--- src/rtl/branch_commit_pkg.sv ---
// Shared types for the branch commit path: field widths, the queued-branch
// record, and the helpers that decide whether a branch was mispredicted.
package branch_commit_pkg;

    localparam int PATTERN_WIDTH  = 8;
    localparam int INST_MEM_WIDTH = 12;

    typedef struct packed {
        logic [PATTERN_WIDTH-1:0]  pattern;
        logic [1:0]                prediction;
        logic [INST_MEM_WIDTH-1:0] target;
        logic [INST_MEM_WIDTH-1:0] fallthrough;
    } bq_entry_t;

    // The predicted direction is the MSB of the 2-bit saturating counter.
    function automatic logic is_mispredict(input logic [1:0] prediction, input logic taken);
        return prediction[1] != taken;
    endfunction

    function automatic logic [INST_MEM_WIDTH-1:0] redirect_addr(input bq_entry_t e, input logic taken);
        return taken ? e.target : e.fallthrough;
    endfunction

endpackage

--- src/rtl/branch_commit_if.sv ---
// Fetch/execute-facing bundle of the branch commit unit.
// The master side is fetch+execute; the slave side is branch_commit.
interface branch_commit_if #(parameter int DEPTH = 4);
    import branch_commit_pkg::*;

    localparam int CW = $clog2(DEPTH) + 1;

    logic                      issue_b;
    logic [PATTERN_WIDTH-1:0]  pattern_in;
    logic [1:0]                prediction_in;
    logic [INST_MEM_WIDTH-1:0] target_in;
    logic [INST_MEM_WIDTH-1:0] fallthrough_in;
    logic                      resolve;
    logic                      resolve_taken;

    logic                      full;
    logic [CW-1:0]             count;
    logic                      commit_b;
    logic [PATTERN_WIDTH-1:0]  pattern_end;
    logic [1:0]                prediction_end;
    logic                      failure;
    logic                      flush;
    logic [INST_MEM_WIDTH-1:0] addr_on_failure;
    logic                      err;

    modport master (
        output issue_b, pattern_in, prediction_in, target_in, fallthrough_in,
               resolve, resolve_taken,
        input  full, count, commit_b, pattern_end, prediction_end, failure,
               flush, addr_on_failure, err
    );

    modport slave (
        input  issue_b, pattern_in, prediction_in, target_in, fallthrough_in,
               resolve, resolve_taken,
        output full, count, commit_b, pattern_end, prediction_end, failure,
               flush, addr_on_failure, err
    );

endinterface

--- src/rtl/branch_commit_bq_fifo.sv ---
// In-order branch queue: DEPTH-entry distributed-RAM FIFO with a clear-all
// input that empties it in one cycle (clear also swallows a same-cycle push).
module bq_fifo
    import branch_commit_pkg::*;
#(
    parameter int DEPTH = 4,
    localparam int AW = $clog2(DEPTH),
    localparam int CW = AW + 1
) (
    input  logic          clk,
    input  logic          rst_n,
    input  logic          i_clear,
    input  logic          i_push,
    input  logic          i_pop,
    input  bq_entry_t     i_wdata,
    output bq_entry_t     o_rdata,
    output logic [CW-1:0] o_count,
    output logic          o_full
);

    bq_entry_t     r_mem [DEPTH];
    logic [AW-1:0] r_wr_ptr;
    logic [AW-1:0] r_rd_ptr;
    logic [CW-1:0] r_count;

    logic w_full;
    logic w_do_pop;
    logic w_do_push;

    assign w_full    = (r_count == CW'(DEPTH));
    assign w_do_pop  = i_pop && (r_count != '0);
    // A simultaneous pop frees the slot, so a full queue still accepts the push.
    assign w_do_push = i_push && (!w_full || w_do_pop);

    always_ff @(posedge clk) begin
        if (!rst_n || i_clear) begin
            r_wr_ptr <= '0;
            r_rd_ptr <= '0;
            r_count  <= '0;
        end else begin
            if (w_do_push) r_wr_ptr <= r_wr_ptr + 1'b1;
            if (w_do_pop)  r_rd_ptr <= r_rd_ptr + 1'b1;
            r_count <= r_count + CW'(w_do_push) - CW'(w_do_pop);
        end
    end

    always_ff @(posedge clk) begin
        if (w_do_push && !i_clear) r_mem[r_wr_ptr] <= i_wdata;
    end

    assign o_rdata = r_mem[r_rd_ptr];
    assign o_count = r_count;
    assign o_full  = w_full;

endmodule

--- src/rtl/branch_commit.sv ---
// Branch commit unit: queues fetched conditional branches, retires them in
// order on resolve, and raises commit/flush strobes for the predictor and fetch.
module branch_commit
    import branch_commit_pkg::*;
#(
    parameter int DEPTH = 4
) (
    input  logic           clk,
    input  logic           rst_n,
    branch_commit_if.slave bus
);

    localparam int CW = $clog2(DEPTH) + 1;

    bq_entry_t     w_entry;
    bq_entry_t     w_head;
    logic [CW-1:0] w_count;
    logic          w_full;
    logic          w_resolve_ok;
    logic          w_mispredict;
    logic          w_proto_err;

    logic                      r_commit;
    logic                      r_failure;
    logic                      r_flush;
    logic                      r_err;
    logic [PATTERN_WIDTH-1:0]  r_pattern_end;
    logic [1:0]                r_prediction_end;
    logic [INST_MEM_WIDTH-1:0] r_addr_on_failure;

    assign w_entry = '{pattern:     bus.pattern_in,
                       prediction:  bus.prediction_in,
                       target:      bus.target_in,
                       fallthrough: bus.fallthrough_in};

    // Resolve sees the queue as it was before this cycle's issue.
    assign w_resolve_ok = bus.resolve && (w_count != '0);
    assign w_mispredict = w_resolve_ok && is_mispredict(w_head.prediction, bus.resolve_taken);
    assign w_proto_err  = (bus.resolve && (w_count == '0)) ||
                          (bus.issue_b && w_full && !w_resolve_ok);

    bq_fifo #(.DEPTH(DEPTH)) u_bq_fifo (
        .clk     (clk),
        .rst_n   (rst_n),
        .i_clear (w_mispredict),
        .i_push  (bus.issue_b),
        .i_pop   (w_resolve_ok),
        .i_wdata (w_entry),
        .o_rdata (w_head),
        .o_count (w_count),
        .o_full  (w_full)
    );

    always_ff @(posedge clk) begin
        if (!rst_n) begin
            r_commit          <= 1'b0;
            r_failure         <= 1'b0;
            r_flush           <= 1'b0;
            r_err             <= 1'b0;
            r_pattern_end     <= '0;
            r_prediction_end  <= '0;
            r_addr_on_failure <= '0;
        end else begin
            r_commit  <= w_resolve_ok;
            r_failure <= w_mispredict;
            r_flush   <= w_mispredict;
            if (w_proto_err) r_err <= 1'b1;
            if (w_resolve_ok) begin
                r_pattern_end    <= w_head.pattern;
                r_prediction_end <= w_head.prediction;
            end
            if (w_mispredict) r_addr_on_failure <= redirect_addr(w_head, bus.resolve_taken);
        end
    end

    assign bus.full            = w_full;
    assign bus.count           = w_count;
    assign bus.commit_b        = r_commit;
    assign bus.failure         = r_failure;
    assign bus.flush           = r_flush;
    assign bus.err             = r_err;
    assign bus.pattern_end     = r_pattern_end;
    assign bus.prediction_end  = r_prediction_end;
    assign bus.addr_on_failure = r_addr_on_failure;

endmodule
--- src/flat_wrapper.sv ---
// flat-port wrapper written by rule: the top's interface ports become plain ports
module branch_commit_flat import branch_commit_pkg::*;
#(
    parameter int DEPTH = 4
)
  (clk, rst_n, bus_issue_b, bus_pattern_in, bus_prediction_in, bus_target_in, bus_fallthrough_in, bus_resolve, bus_resolve_taken, bus_full, bus_count, bus_commit_b, bus_pattern_end, bus_prediction_end, bus_failure, bus_flush, bus_addr_on_failure, bus_err);
  branch_commit_if #(.DEPTH(DEPTH)) bus_i ();
  input  logic clk;
  input  logic rst_n;
  input wire logic [$bits(bus_i.issue_b)-1:0] bus_issue_b;
  input wire logic [$bits(bus_i.pattern_in)-1:0] bus_pattern_in;
  input wire logic [$bits(bus_i.prediction_in)-1:0] bus_prediction_in;
  input wire logic [$bits(bus_i.target_in)-1:0] bus_target_in;
  input wire logic [$bits(bus_i.fallthrough_in)-1:0] bus_fallthrough_in;
  input wire logic [$bits(bus_i.resolve)-1:0] bus_resolve;
  input wire logic [$bits(bus_i.resolve_taken)-1:0] bus_resolve_taken;
  output wire logic [$bits(bus_i.full)-1:0] bus_full;
  output wire logic [$bits(bus_i.count)-1:0] bus_count;
  output wire logic [$bits(bus_i.commit_b)-1:0] bus_commit_b;
  output wire logic [$bits(bus_i.pattern_end)-1:0] bus_pattern_end;
  output wire logic [$bits(bus_i.prediction_end)-1:0] bus_prediction_end;
  output wire logic [$bits(bus_i.failure)-1:0] bus_failure;
  output wire logic [$bits(bus_i.flush)-1:0] bus_flush;
  output wire logic [$bits(bus_i.addr_on_failure)-1:0] bus_addr_on_failure;
  output wire logic [$bits(bus_i.err)-1:0] bus_err;
  assign bus_i.issue_b = bus_issue_b;
  assign bus_i.pattern_in = bus_pattern_in;
  assign bus_i.prediction_in = bus_prediction_in;
  assign bus_i.target_in = bus_target_in;
  assign bus_i.fallthrough_in = bus_fallthrough_in;
  assign bus_i.resolve = bus_resolve;
  assign bus_i.resolve_taken = bus_resolve_taken;
  assign bus_full = bus_i.full;
  assign bus_count = bus_i.count;
  assign bus_commit_b = bus_i.commit_b;
  assign bus_pattern_end = bus_i.pattern_end;
  assign bus_prediction_end = bus_i.prediction_end;
  assign bus_failure = bus_i.failure;
  assign bus_flush = bus_i.flush;
  assign bus_addr_on_failure = bus_i.addr_on_failure;
  assign bus_err = bus_i.err;
  branch_commit #(.DEPTH(DEPTH)) u_core (.clk(clk), .rst_n(rst_n), .bus(bus_i));
endmodule
--- config.mk ---
export PLATFORM = asap7
export DESIGN_NAME = branch_commit_flat
export DESIGN_NICKNAME = d
export VERILOG_FILES = /design/src/rtl/branch_commit_pkg.sv /design/src/rtl/branch_commit_if.sv /design/src/rtl/branch_commit_bq_fifo.sv /design/src/rtl/branch_commit.sv /design/src/flat_wrapper.sv
export SDC_FILE = /design/constraint.sdc
export NUM_CORES = 1
export LEC_CHECK = 0
export BUFFER_PORTS_ARGS = -buffer_cell BUFx2_ASAP7_75t_R
export CORE_ASPECT_RATIO = 1.75
export CORE_MARGIN = 1
export CORE_UTILIZATION = 65
export CORNER = BC
export CTS_CLUSTER_SIZE = 20
export DETAILED_ROUTE_END_ITERATION = 8
export PLACE_DENSITY = 0.89
export SLEW_MARGIN = 25
export SYNTH_ARGS = -nofsm -noshare
export SYNTH_HDL_FRONTEND = slang
export SYNTH_HIERARCHICAL = 1
export SYNTH_MINIMUM_KEEP_SIZE = 0
export SYNTH_SLANG_ARGS = --single-unit
export TNS_END_PERCENT = 5
--- constraint.sdc ---
# times in ps, capacitances in fF
create_clock -name clk -period 725 [get_ports clk]
set_clock_uncertainty 5 [all_clocks]
set_input_delay 36.25 -clock clk [delete_from_list [all_inputs] [get_ports clk]]
set_output_delay 36.25 -clock clk [all_outputs]
set_load 2 [all_outputs]
======== Word-level counts from Yosys, hierarchy flattened ========
Memories as Yosys holds them, arrays and structs flattened. A register that Yosys moved wholly into a read port is not among the register bits.
Cells that the tools add are included.
operators by class
  add/sub/neg operators ................... 4
  equal/unequal tests ..................... 2
  multiplexer cells ....................... 5
  reductions and logical operators ........ 17
operator list
  operator                                                        count
  12-bit 2-to-1 mux                                               1
  1-bit logical AND                                               8
  2-bit by 1-bit adder with 2-bit output (second input constant)  2
  1-bit logical NOT                                               4
  2-bit 2-to-1 mux                                                2
  3-bit by 1-bit adder with 3-bit output                          1
  3-bit == test (second input constant)                           1
  3-bit logical NOT                                               1
  1-bit logical OR                                                3
  3-bit nonzero test                                              1
  3-bit by 1-bit subtractor with 3-bit output                     1
  1-bit 2-to-1 mux                                                2
  1-bit inequality test                                           1
word-level totals
  register bits after elaboration ......... 32
  memory bits (writable) .................. 136
  bits of input ports ..................... 39
  output and inout port bits .............. 30
  word-level logic and storage cells ...... 38
  memories ................................ 1
memory list
  name                    depth  width  rd ports  clocked after Yosys merged registers in  write ports  RTL line                     RTL
  u_core.u_bq_fifo.r_mem  4      34     1         1                                        1            branch_commit_bq_fifo.sv:21  bq_entry_t r_mem [DEPTH];

======== Depth between registers and ports, before layout ========
Gate-level depths: netlist of the first run.
  depth in word-level cells ............... 8
  gate-level depth with buffers ........... 16
  mapped depth without buffers ............ 10

======== Modules after synthesis ========
Netlist of the first run, hierarchy kept.
by module, submodules not included
  module         instances  cells each  area each (µm²)  seq. area each (µm²)
  bq_fifo        1          844         100.879          42.282
  branch_commit  1          140         17.234           7.290

======== Worst setup path after synthesis of the first run ========
No wires, ideal clock.
  path type ............................... reg2reg
  from .................................... register (tool-made name)
  to ...................................... memory u_core/u_bq_fifo/r_mem[0][10] (netlist bit)
  setup time .............................. 15.0 ps
  arrival ................................. 324.9 ps
  data required time ...................... 705.0 ps
  slack ................................... 380.1 ps
  stages on the path, launching flop included .. 16
  buffers on the path ..................... 6
  period minus slack after synthesis ...... 344.9 ps
  cell sequence ........................... DFFHQNx1 > BUFx2 > BUFx2 > BUFx2 > AO21x1 > AO21x1 > XOR2x2 > NAND2x1 > BUFx3 > INVx1 > INVx1 > OA211x2 > BUFx6f > NAND3x2 > BUFx2 > AO21x2
RTL lines
  item              RTL line
  end: declaration  branch_commit_bq_fifo.sv:21

==> flow_summary_export.csv, run 1 <==
group,metric,value,unit
synth,syn_inst,984,
place,hpwl,1420,um
route,antenna_left,0,
setup_path,critical_path_class,"register to register",
floorplan,die_h,19.8,um
clock_network,ctsResizeCount,0,
place,io_buffers,68,
setup_path,critPathArrivalTime,533,ps
synth,syn_area_per_cell,0.120,sq um
synth,ys_types,27,
final_layout,final_nets,1071,
clock_network,cts_tree,"built",
timing,worst_pin_slew,227,ps
clock_network,clk_pin_slew_worst_paths,16,ps
timing,period_minus_slack,485,ps
setup_path,cp-start-kind,"register",
synth,synth_fa_ha_area_frac,0.00173,
pwr,combPwrFrac,0.368,
grt,m3_usage,0.287,
floorplan,num_rows,65,
synth,synth_top_area_frac,0.420,
timing,rsz0062_at_grt,"false",
grt,m4_usage,0.0223,
synth,synth_compound_area_frac,0.238,
clock_network,clock_tree.buffer_depth,2,
synth,synth_comb_area_leader,"compound AO/OA/AOI/OAI gates",
pwr,power.share.clock,0.198,
final_layout,syn_to_final_growth,9.46,%
grt,grt_pass1_wl,3790,um
route,drt_iter0_drc,213,
timing,setup_viol,0,
final_layout,n_antenna_cell,0,
timing,max_freq,2060,MHz
clock_network,numCtsBuffers,17,
setup_path,crit_slowest_cell,"DFFHQNx3",
setup_path,crit_fanout,70,
route,dr.pass1.iters,4,
synth,synth-seq-cells,170,
timing,relSlewSlack,0.290,
floorplan,initial_core_util,0.663,
timing,period_share,0.668,
route,wl_per_cell,2.03,um
grt,grt_max_degree,87,
grt,grtUsagem2,0.242,
job,cap_violations,0,
grt,busiest_layer,"M3",
outcome,status,"complete, no violations",
synth,syn_nets,1024,
route,drc,0,
clock_network,cts-root-buf,"BUFx4",
final_layout,area.sequential,49.6,sq um
synth,synth_area,118,sq um
route,num_vias,8412,
place,place_ws,258,ps
setup_path,critPathCaptureType,"register",
pwr,net-switching-power,0.551,mW
synth,ys_warn_count,34,
timing,drv_slew,0,
floorplan,core,178,sq um
synth,synthTopCellsByArea,"DFFHQNx1 (42%), AO21x1 (14%), INVx1 (6.4%)",
grt,track_usage,0.122,
grt,first_global_vias,7873,
timing,tns,0,ps
pwr,power.leakage,78.5,nW
grt,grt_overflow,0,
timing,hold_violations,0,
pwr,power.density,13300,mW/mm^2
pwr,swShare,0.321,
final_layout,utilization,0.726,
place,gp_congestion,0.546,
final_layout,multiInputGateArea,53.5,sq um
synth,synth_xor_area_frac,0.00950,
floorplan,boundaryPins,69,
clock_network,clock_sinks,170,
synth,ys_seq_area_frac,0.420,
setup_path,crit_family,"compound AO/OA/AOI/OAI gates",
pwr,irDropWorstVdd,0.00512,V
min_path,hp-class,"primary input to register",
route,routed_wl,2380,um
clock_network,worstSkewPairLatency,64,ps
setup_path,path_buf_inv,3,
floorplan,dieArea,242,sq um
setup_path,slowest_delay,92,ps
setup_path,crit_chain,"NOR2x1 -> AO21x1 -> AO21x1 -> XOR2x2 -> NAND2x1 -> INVx1 -> INVx1 -> OA211x2 -> BUFx3 -> AND3x1 -> AO21x1",
setup_path,r2r_slack,240,ps
route,viasPerCell,7.17,
final_layout,drive_above_1_share,0.284,
final_layout,n_fill_cell,873,
timing,worst_slack,240,ps
pwr,p_int,1.16,mW
synth,yosysTopAreaCell,"DFFHQNx1",
setup_path,required,773,ps
floorplan,die_w,12.2,um
synth,synthSimpleGateAreaFrac,0.203,
clock_network,h-tree-depth,4,
setup_path,crit_top_cell,"AO21x1",
pwr,pwr-share-seq,0.433,
[area by class of cell]
type	count	area share
multi-input cells	557	0.414
clock buffers	22	0.0352
well taps	130	0.0293
repair buffers	110	0.0633
inverters	175	0.0597
flip-flops and latches	170	0.384
clock inverters	10	0.0151
[tightest hold or removal path: stages]
cell    delay [ps]
BUFx2           10
BUFx2           14
AND3x1          11
AO21x1          12
[cells by family (layout without fill, tap and decap cells)]
group | Yosys count | after routing
xor+xnor | 7 | 7
simple gates | 256 | 256
flops | 170 | 170
fa+ha+maj | 1 | 1
compound gates | 293 | 293
buf+inv | 257 | 317
[power by group through the flow]
stage | registers [mW] | clock network [mW] | logic (mW)
detailed placement | 0.755 | 0 | 0.618
CTS | 0.743 | 0.340 | 0.628
finish | 0.743 | 0.340 | 0.632
global placement | 0.753 | 0 | 0.612
global route | 0.750 | 0.351 | 0.658
floorplan | 0.735 | 0 | 0.589
[placed cells by master (no fill, tap or decap), types with 3 or more instances in the layout]
master	instances
OA211x2	59
AO21x1	183
BUFx10	16
AND3x1	74
OA21x2	3
NAND2x1	36
XOR2x2	3
NAND2x2	4
INVx1	173
AND4x1	68
XNOR2x2	4
OR2x2	12
CKINVDCx5p33	3
OR3x1	4
AO21x2	46
BUFx2	104
AND2x2	18
BUFx3	6
NOR2x1	38
INVx5	4
DFFHQNx1	168
[per-layer routing]
metal / routed length, um / up-vias
M6: 0 / 0
M5: 59 / 0
M2: 740 / 4483
M1: - / 3365
M4: 237 / 55
M3: 1340 / 509
M7: 0 / -
[registers in the layout, summed over array words and instances, names as in the netlist, named ones only]
| register | count |
|---|---|
| u_core/u_bq_fifo/r_mem | 136 |
| u_core/bus.addr_on_failure | 12 |
| u_core/u_bq_fifo/o_count | 3 |
| u_core/bus.flush | 1 |
| u_core/u_bq_fifo/r_wr_ptr | 2 |
| u_core/bus.err | 1 |
| u_core/bus.commit_b | 1 |
| u_core/bus.pattern_end | 8 |
| u_core/bus.prediction_end | 2 |
| u_core/u_bq_fifo/r_rd_ptr | 2 |
[final timing paths]
check / cells past startpoint / to / startpoint
max: 11 / u_core/u_bq_fifo/r_mem[1][19] / register
min: 4 / u_core/u_bq_fifo/r_mem[1][13] / bus_target_in[1]
max reg2reg: 11 / u_core/u_bq_fifo/r_mem[1][19] / register
min reg2reg: 2 / u_core/u_bq_fifo/r_mem[3][22] / u_core/u_bq_fifo/r_mem[3][22]
[cell usage after synthesis, drive strengths merged]
cell    instances
AND2           18
AND3           74
AND4           68
AO21          229
AOI21           1
BUF            82
DFFHQN        170
FA              1
INV           175
NAND2          40
NAND3           2
NOR2           38
OA21            3
OA211          59
OAI21           1
OR2            12
OR3             4
XNOR2           4
XOR2            3
[through the flow]
stage / total power, mW / area (sq um) / hold WS [ps] / cells
floorplan: 1.32 / 118 / 31.8 / 984
global placement: 1.36 / 120 / 39.5 / 1107
detailed placement: 1.37 / 120 / 39.5 / 1107
CTS: 1.71 / 129 / 0.632 / 1174
global route: 1.76 / 129 / 0.338 / 1174
finish: 1.72 / 129 / 2.80 / 1174
[timing repair]
item	4_1_cts	5_1_grt
setup buffers	0	0
endpoints found under the hold margin	137	0
hold buffers	35	0
(Power assumes the default switching activity.)
==> inputs of run 2 (changes only) <==
Settings changed: CORE_UTILIZATION 65 to 55, PLACE_DENSITY 0.89 to 0.81.
Clock period 725 ps to 440 ps, I/O delays scaled along.
==> run 2 against run 1 <==
Net effect:
- count of clock-buffer cells in the layout increased by 4
- clock power is 77% higher
- final cell count increased by 5.1%
- design area grew 2.8%
- register-to-register slack got worse by 180 ps
- fmax is 27% higher
- largest cell class unchanged
- global-route usage decreased by 1.2 points
- highest routed layer unchanged
==> flow_summary_export.csv, run 2 (same netlist as run 1, synthesis figures left out) <==
group,metric,value,unit
outcome,status,"complete, no violations",
setup_path,path_buf_inv,5,
final_layout,largest_reg_flops,136,
clock_network,clock_sinks,170,
grt,grt_pass1_wl,3910,um
route,antenna_left,0,
final_layout,n_antenna_cell,0,
floorplan,die_w,13.1,um
setup_path,reg2reg_depth,11,
floorplan,boundaryPins,69,
timing,period_minus_slack,382,ps
clock_network,h-tree-depth,4,
setup_path,critPathCapture,"u_core/u_bq_fifo/r_mem[2][16]",
clock_network,worstSkewPairLatency,64,ps
final_layout,mostFrequentLayoutCell,"AO21x1",
setup_path,critPathCaptureType,"register",
floorplan,num_rows,71,
route,drt_iter0_drc,184,
timing,rsz0062_at_grt,"false",
final_layout,design_area,133,sq um
final_layout,layout_common_cells,"AO21x1 (183), INVx1 (173), DFFHQNx1 (168)",
final_layout,top_register,"u_core/u_bq_fifo/r_mem",
timing,max_freq,2620,MHz
timing,period_share,0.868,
clock_network,cts_tree,"built",
clock_network,clock_tree.buffer_depth,2,
timing,worst_pin_slew,276,ps
setup_path,reg2reg_from,"u_core/u_bq_fifo/o_count[1]",
route,num_vias,8601,
timing,holdWs,0.366,ps
setup_path,critical_path_class,"register to register",
final_layout,drive_above_1_share,0.316,
setup_path,r2r_slack,58,ps
route,wl_per_cell,2.01,um
setup_path,r2r_end,"u_core/u_bq_fifo/r_mem[2][16]",
clock_network,numCtsBuffers,17,
route,routed_wl,2480,um
timing,drv_slew,0,
pwr,power.density,21700,mW/mm^2
min_path,hp-class,"primary input to register",
setup_path,required,488,ps
route,dr.pass1.iters,4,
pwr,power.leakage,81.4,nW
floorplan,die_h,21.4,um
clock_network,cts-root-buf,"BUFx4",
setup_path,cp-start-kind,"register",
setup_path,crit_top_cell,"INVx1",
floorplan,initial_core_util,0.559,
clock_network,ctsHoldBuffers,78,
timing,tns,0,ps
place,placed_cell_area,121,sq um
final_layout,final_nets,1119,
setup_path,crit_family,"buffers and inverters",
final_layout,syn_to_final_growth,12.5,%
grt,first_global_vias,8013,
grt,track_usage,0.109,
floorplan,dieArea,280,sq um
setup_path,slowest_delay,62,ps
floorplan,core,211,sq um
place,io_buffers,68,
pwr,irDropWorstVdd,0.0102,V
place,gp_congestion,0.561,
setup_path,crit_slowest_cell,"DFFHQNx1",
setup_path,crit_cells,11,
place,hpwl,1480,um
timing,hold_violations,0,
setup_path,startpoint,"u_core/u_bq_fifo/o_count[1]",
timing,setup_viol,0,
clock_network,ctsResizeCount,0,
setup_path,crit_fanout,56,
clock_network,cts_setup_buffers,0,
setup_path,crit_chain,"INVx1 -> OR3x1 -> NAND2x2 -> INVx4 -> NAND2x1 -> INVx1 -> INVx1 -> OA211x2 -> BUFx3 -> AND4x1 -> AO21x2",
grt,grt_overflow,0,
timing,relSlewSlack,0.138,
clock_network,clk_pin_slew_worst_paths,16,ps
setup_path,critPathArrivalTime,430,ps
pwr,power.total,2.88,mW
route,viasPerCell,6.97,
grt,grt_max_degree,113,
job,cap_violations,0,
route,drc,0,
run 2: cell count changes in the layout (fill, tap and decap cells not counted), sizes merged:
cell	change
BUF	+52
CKINVDC	-4
run 2: through the flow:
stage                     instances  setup WS [ps]  utilization
final                          1234           58.0        0.629
after global routing           1234           40.9        0.629
after CTS                      1233           64.6        0.629
after detailed placement       1123           63.5        0.573
after global placement         1123           67.5        0.573
after floorplan                 984           95.1            -
run 2: worst min-delay path by stage:
stage                                          to  cells after the start                     startpoint
floorplan             u_core/u_bq_fifo/o_count[1]                      1                          rst_n
CTS                 u_core/u_bq_fifo/r_mem[1][10]                      5         bus_fallthrough_in[10]
global placement    u_core/u_bq_fifo/r_mem[3][16]                      2  u_core/u_bq_fifo/r_mem[3][16]
global route        u_core/u_bq_fifo/r_mem[1][31]                      5              bus_pattern_in[5]
finish               u_core/u_bq_fifo/r_mem[3][8]                      5          bus_fallthrough_in[8]
detailed placement   u_core/u_bq_fifo/r_mem[3][5]                      2   u_core/u_bq_fifo/r_mem[3][5]
run 2: area by class of cell:
| type | instances | area (sq um) |
|---|---|---|
| fillers | 1111 | 78.3 |
| well taps | 142 | 4.14 |
| inverters | 175 | 7.71 |
| clock buffers | 26 | 5.64 |
| flip-flops and latches | 170 | 49.6 |
| multi-input cells | 557 | 53.5 |
| repair buffers | 158 | 11.7 |
| clock inverters | 6 | 0.525 |
run 2: routing by layer:
layer | track usage | part of all wire | vias to the layer above | wire, um
M1 | - | - | 3460 | -
M2 | 0.234 | 0.34 | 4574 | 850
M3 | 0.245 | 0.54 | 510 | 1350
M4 | 0.0199 | 0.092 | 57 | 227
M5 | 0.0264 | 0.022 | 0 | 54
M6 | 0 | 0 | 0 | 0
M7 | 0 | 0 | - | 0
run 2: worst reg2reg max path, delay by kind of cell (launching register included):
family | cells | stage delay [ps]
AO/OA/AOI/OAI | 2 | 49
buffers and inverters | 5 | 121
flip-flops | 1 | 62
AND/OR/NAND/NOR | 4 | 138
run 2: where the power goes:
| group | leakage, nW | total [mW] | internal [mW] | switching (mW) |
|---|---|---|---|---|
| combinational | 48.4 | 1.08 | 0.547 | 0.529 |
| sequential | 27.2 | 1.20 | 1.07 | 0.131 |
| clock | 5.83 | 0.601 | 0.370 | 0.231 |
| total | 81.4 | 2.88 | 1.99 | 0.892 |
==> inputs of run 3 (changes only) <==
Settings changed: BUFFER_PORTS_ARGS -buffer_cell BUFx2_ASAP7_75t_R to -buffer_cell BUFx3_ASAP7_75t_R.
==> run 3 against run 2 <==
Net effect:
- count of clock-buffer cells in the layout decreased by 6
- first-iteration DRC count increased by 61%
- total power decreased by 0.29%
- final cell count increased by 2.3%
- die area unchanged
- critical path depth increased by 1
- utilization increased by 1.7 points
- largest cell class unchanged
- highest routed layer unchanged
==> flow_summary_export.csv, run 3 (same netlist as run 1, synthesis figures left out) <==
group,metric,value,unit
floorplan,die_w,13.1,um
clock_network,clock_sinks,170,
place,placed_cell_area,122,sq um
place,hpwl,1460,um
timing,hold_violations,0,
final_layout,design_area,136,sq um
grt,track_usage,0.112,
setup_path,cp-start-kind,"register",
place,io_buffers,68,
pwr,power.total,2.87,mW
grt,grt_pass1_wl,3980,um
floorplan,initial_core_util,0.559,
timing,drv_slew,0,
route,wl_per_cell,2.00,um
final_layout,n_antenna_cell,0,
clock_network,clk_pin_slew_worst_paths,14,ps
final_layout,layout_common_cells,"AO21x1 (183), INVx1 (173), DFFHQNx1 (168)",
outcome,status,"complete, no violations",
final_layout,largest_reg_flops,136,
job,cap_violations,0,
floorplan,die_h,21.4,um
timing,worst_pin_slew,184,ps
pwr,power.leakage,84.1,nW
clock_network,numCtsBuffers,17,
final_layout,final_nets,1147,
place,gp_congestion,0.561,
final_layout,top_register,"u_core/u_bq_fifo/r_mem",
floorplan,core,211,sq um
clock_network,ctsResizeCount,0,
pwr,power.density,21000,mW/mm^2
clock_network,h-tree-depth,4,
clock_network,cts_tree,"built",
route,dr.pass1.iters,4,
clock_network,worstSkewPairLatency,64,ps
timing,period_share,0.938,
route,num_vias,8759,
grt,grt_overflow,0,
timing,tns,0,ps
final_layout,mostFrequentLayoutCell,"AO21x1",
setup_path,critPathCaptureType,"register",
timing,setup_viol,0,
pwr,irDropWorstVdd,0.0115,V
final_layout,syn_to_final_growth,15.6,%
floorplan,dieArea,280,sq um
route,drc,0,
final_layout,fin_cells,1262,
setup_path,critical_path_class,"register to register",
setup_path,critPathArrivalTime,462,ps
floorplan,boundaryPins,69,
place,placed_cells,1122,
setup_path,required,490,ps
final_layout,drive_above_1_share,0.333,
clock_network,clock_tree.buffer_depth,2,
floorplan,num_rows,71,
route,viasPerCell,6.94,
clock_network,cts_setup_buffers,0,
setup_path,crit_fanout,63,
grt,first_global_vias,8210,
timing,rsz0062_at_grt,"false",
timing,max_freq,2420,MHz
route,routed_wl,2530,um
final_layout,utilization,0.646,
clock_network,cts-root-buf,"BUFx4",
route,drt_iter0_drc,296,
route,antenna_left,0,
timing,relSlewSlack,0.426,
timing,period_minus_slack,413,ps
grt,grt_max_degree,126,
final_layout,n_fill_cell,1121,
min_path,hp-class,"primary input to register",
## run 3: changes by cell type in the layout (fill, tap and decap cells not counted), moves of 2 or more
cell / previous run / this run
INVx6: 0 / 5
INVx3: 3 / 1
BUFx3: 10 / 77
INVx5: 3 / 0
BUFx2: 151 / 108
CKINVDCx5p33: 0 / 4
BUFx24: 4 / 2
## run 3: power by group
| group | switching, mW | internal, mW |
|---|---|---|
| Clock | 0.266 | 0.305 |
| Combinational | 0.533 | 0.566 |
| Sequential | 0.131 | 1.07 |
| Total | 0.930 | 1.94 |
## run 3: per-stage QoR
step	hold WS (ps)	setup WS, ps
2_1_floorplan	17.5	95.1
3_3_place_gp	39.5	56.0
3_5_place_dp	39.6	54.8
4_1_cts	0.0217	46.9
5_1_grt	0.0000971	21.0
6_report	0.917	27.2
## run 3: critical path, stage by stage, from the launching register on
cell      delay [ps]
DFFHQNx1          62
INVx1             15
OR3x1             28
NAND2x2           22
INVx4             24
NAND2x1           41
INVx1             17
INVx1             13
OA211x2           34
BUFx3             42
AND3x1            31
BUFx2             13
AO21x1            10
## run 3: cell type report
type | count | area (sq um) | area share
multi-input cells | 557 | 53.5 | 0.392
well taps | 142 | 4.14 | 0.0303
repair buffers | 186 | 14.8 | 0.108
clock inverters | 12 | 2.43 | 0.0178
flip-flops and latches | 170 | 49.6 | 0.363
inverters | 175 | 7.71 | 0.0565
clock buffers | 20 | 4.36 | 0.0319
## run 3: worst paths after layout
path | end | slack, ps | cells past startpoint | from
worst min register to register | u_core/u_bq_fifo/r_mem[3][12] | 40 | 2 | u_core/u_bq_fifo/r_mem[3][12]
worst min-delay path | u_core/u_bq_fifo/r_mem[1][17] | 0.9 | 5 | bus_target_in[5]
worst max register to register | u_core/u_bq_fifo/r_mem[1][22] | 27 | 12 | u_core/u_bq_fifo/o_count[1]
worst max-delay path | u_core/u_bq_fifo/r_mem[1][22] | 27 | 12 | u_core/u_bq_fifo/o_count[1]
## run 3: per-layer routing
layer / up-vias / wire length, um / share of wire / GRT usage
M7: - / 0 / 0 / 0
M6: 0 / 0 / 0 / 0
M5: 0 / 63 / 0.025 / 0.0274
M4: 54 / 247 / 0.098 / 0.0235
M3: 533 / 1360 / 0.54 / 0.251
M2: 4656 / 857 / 0.34 / 0.238
M1: 3516 / - / - / -
## run 3: repair_timing
action                                 4_1_cts  5_1_grt
endpoints found under the hold margin      164        3
hold buffers                               105        3
setup endpoints to repair                    0        0
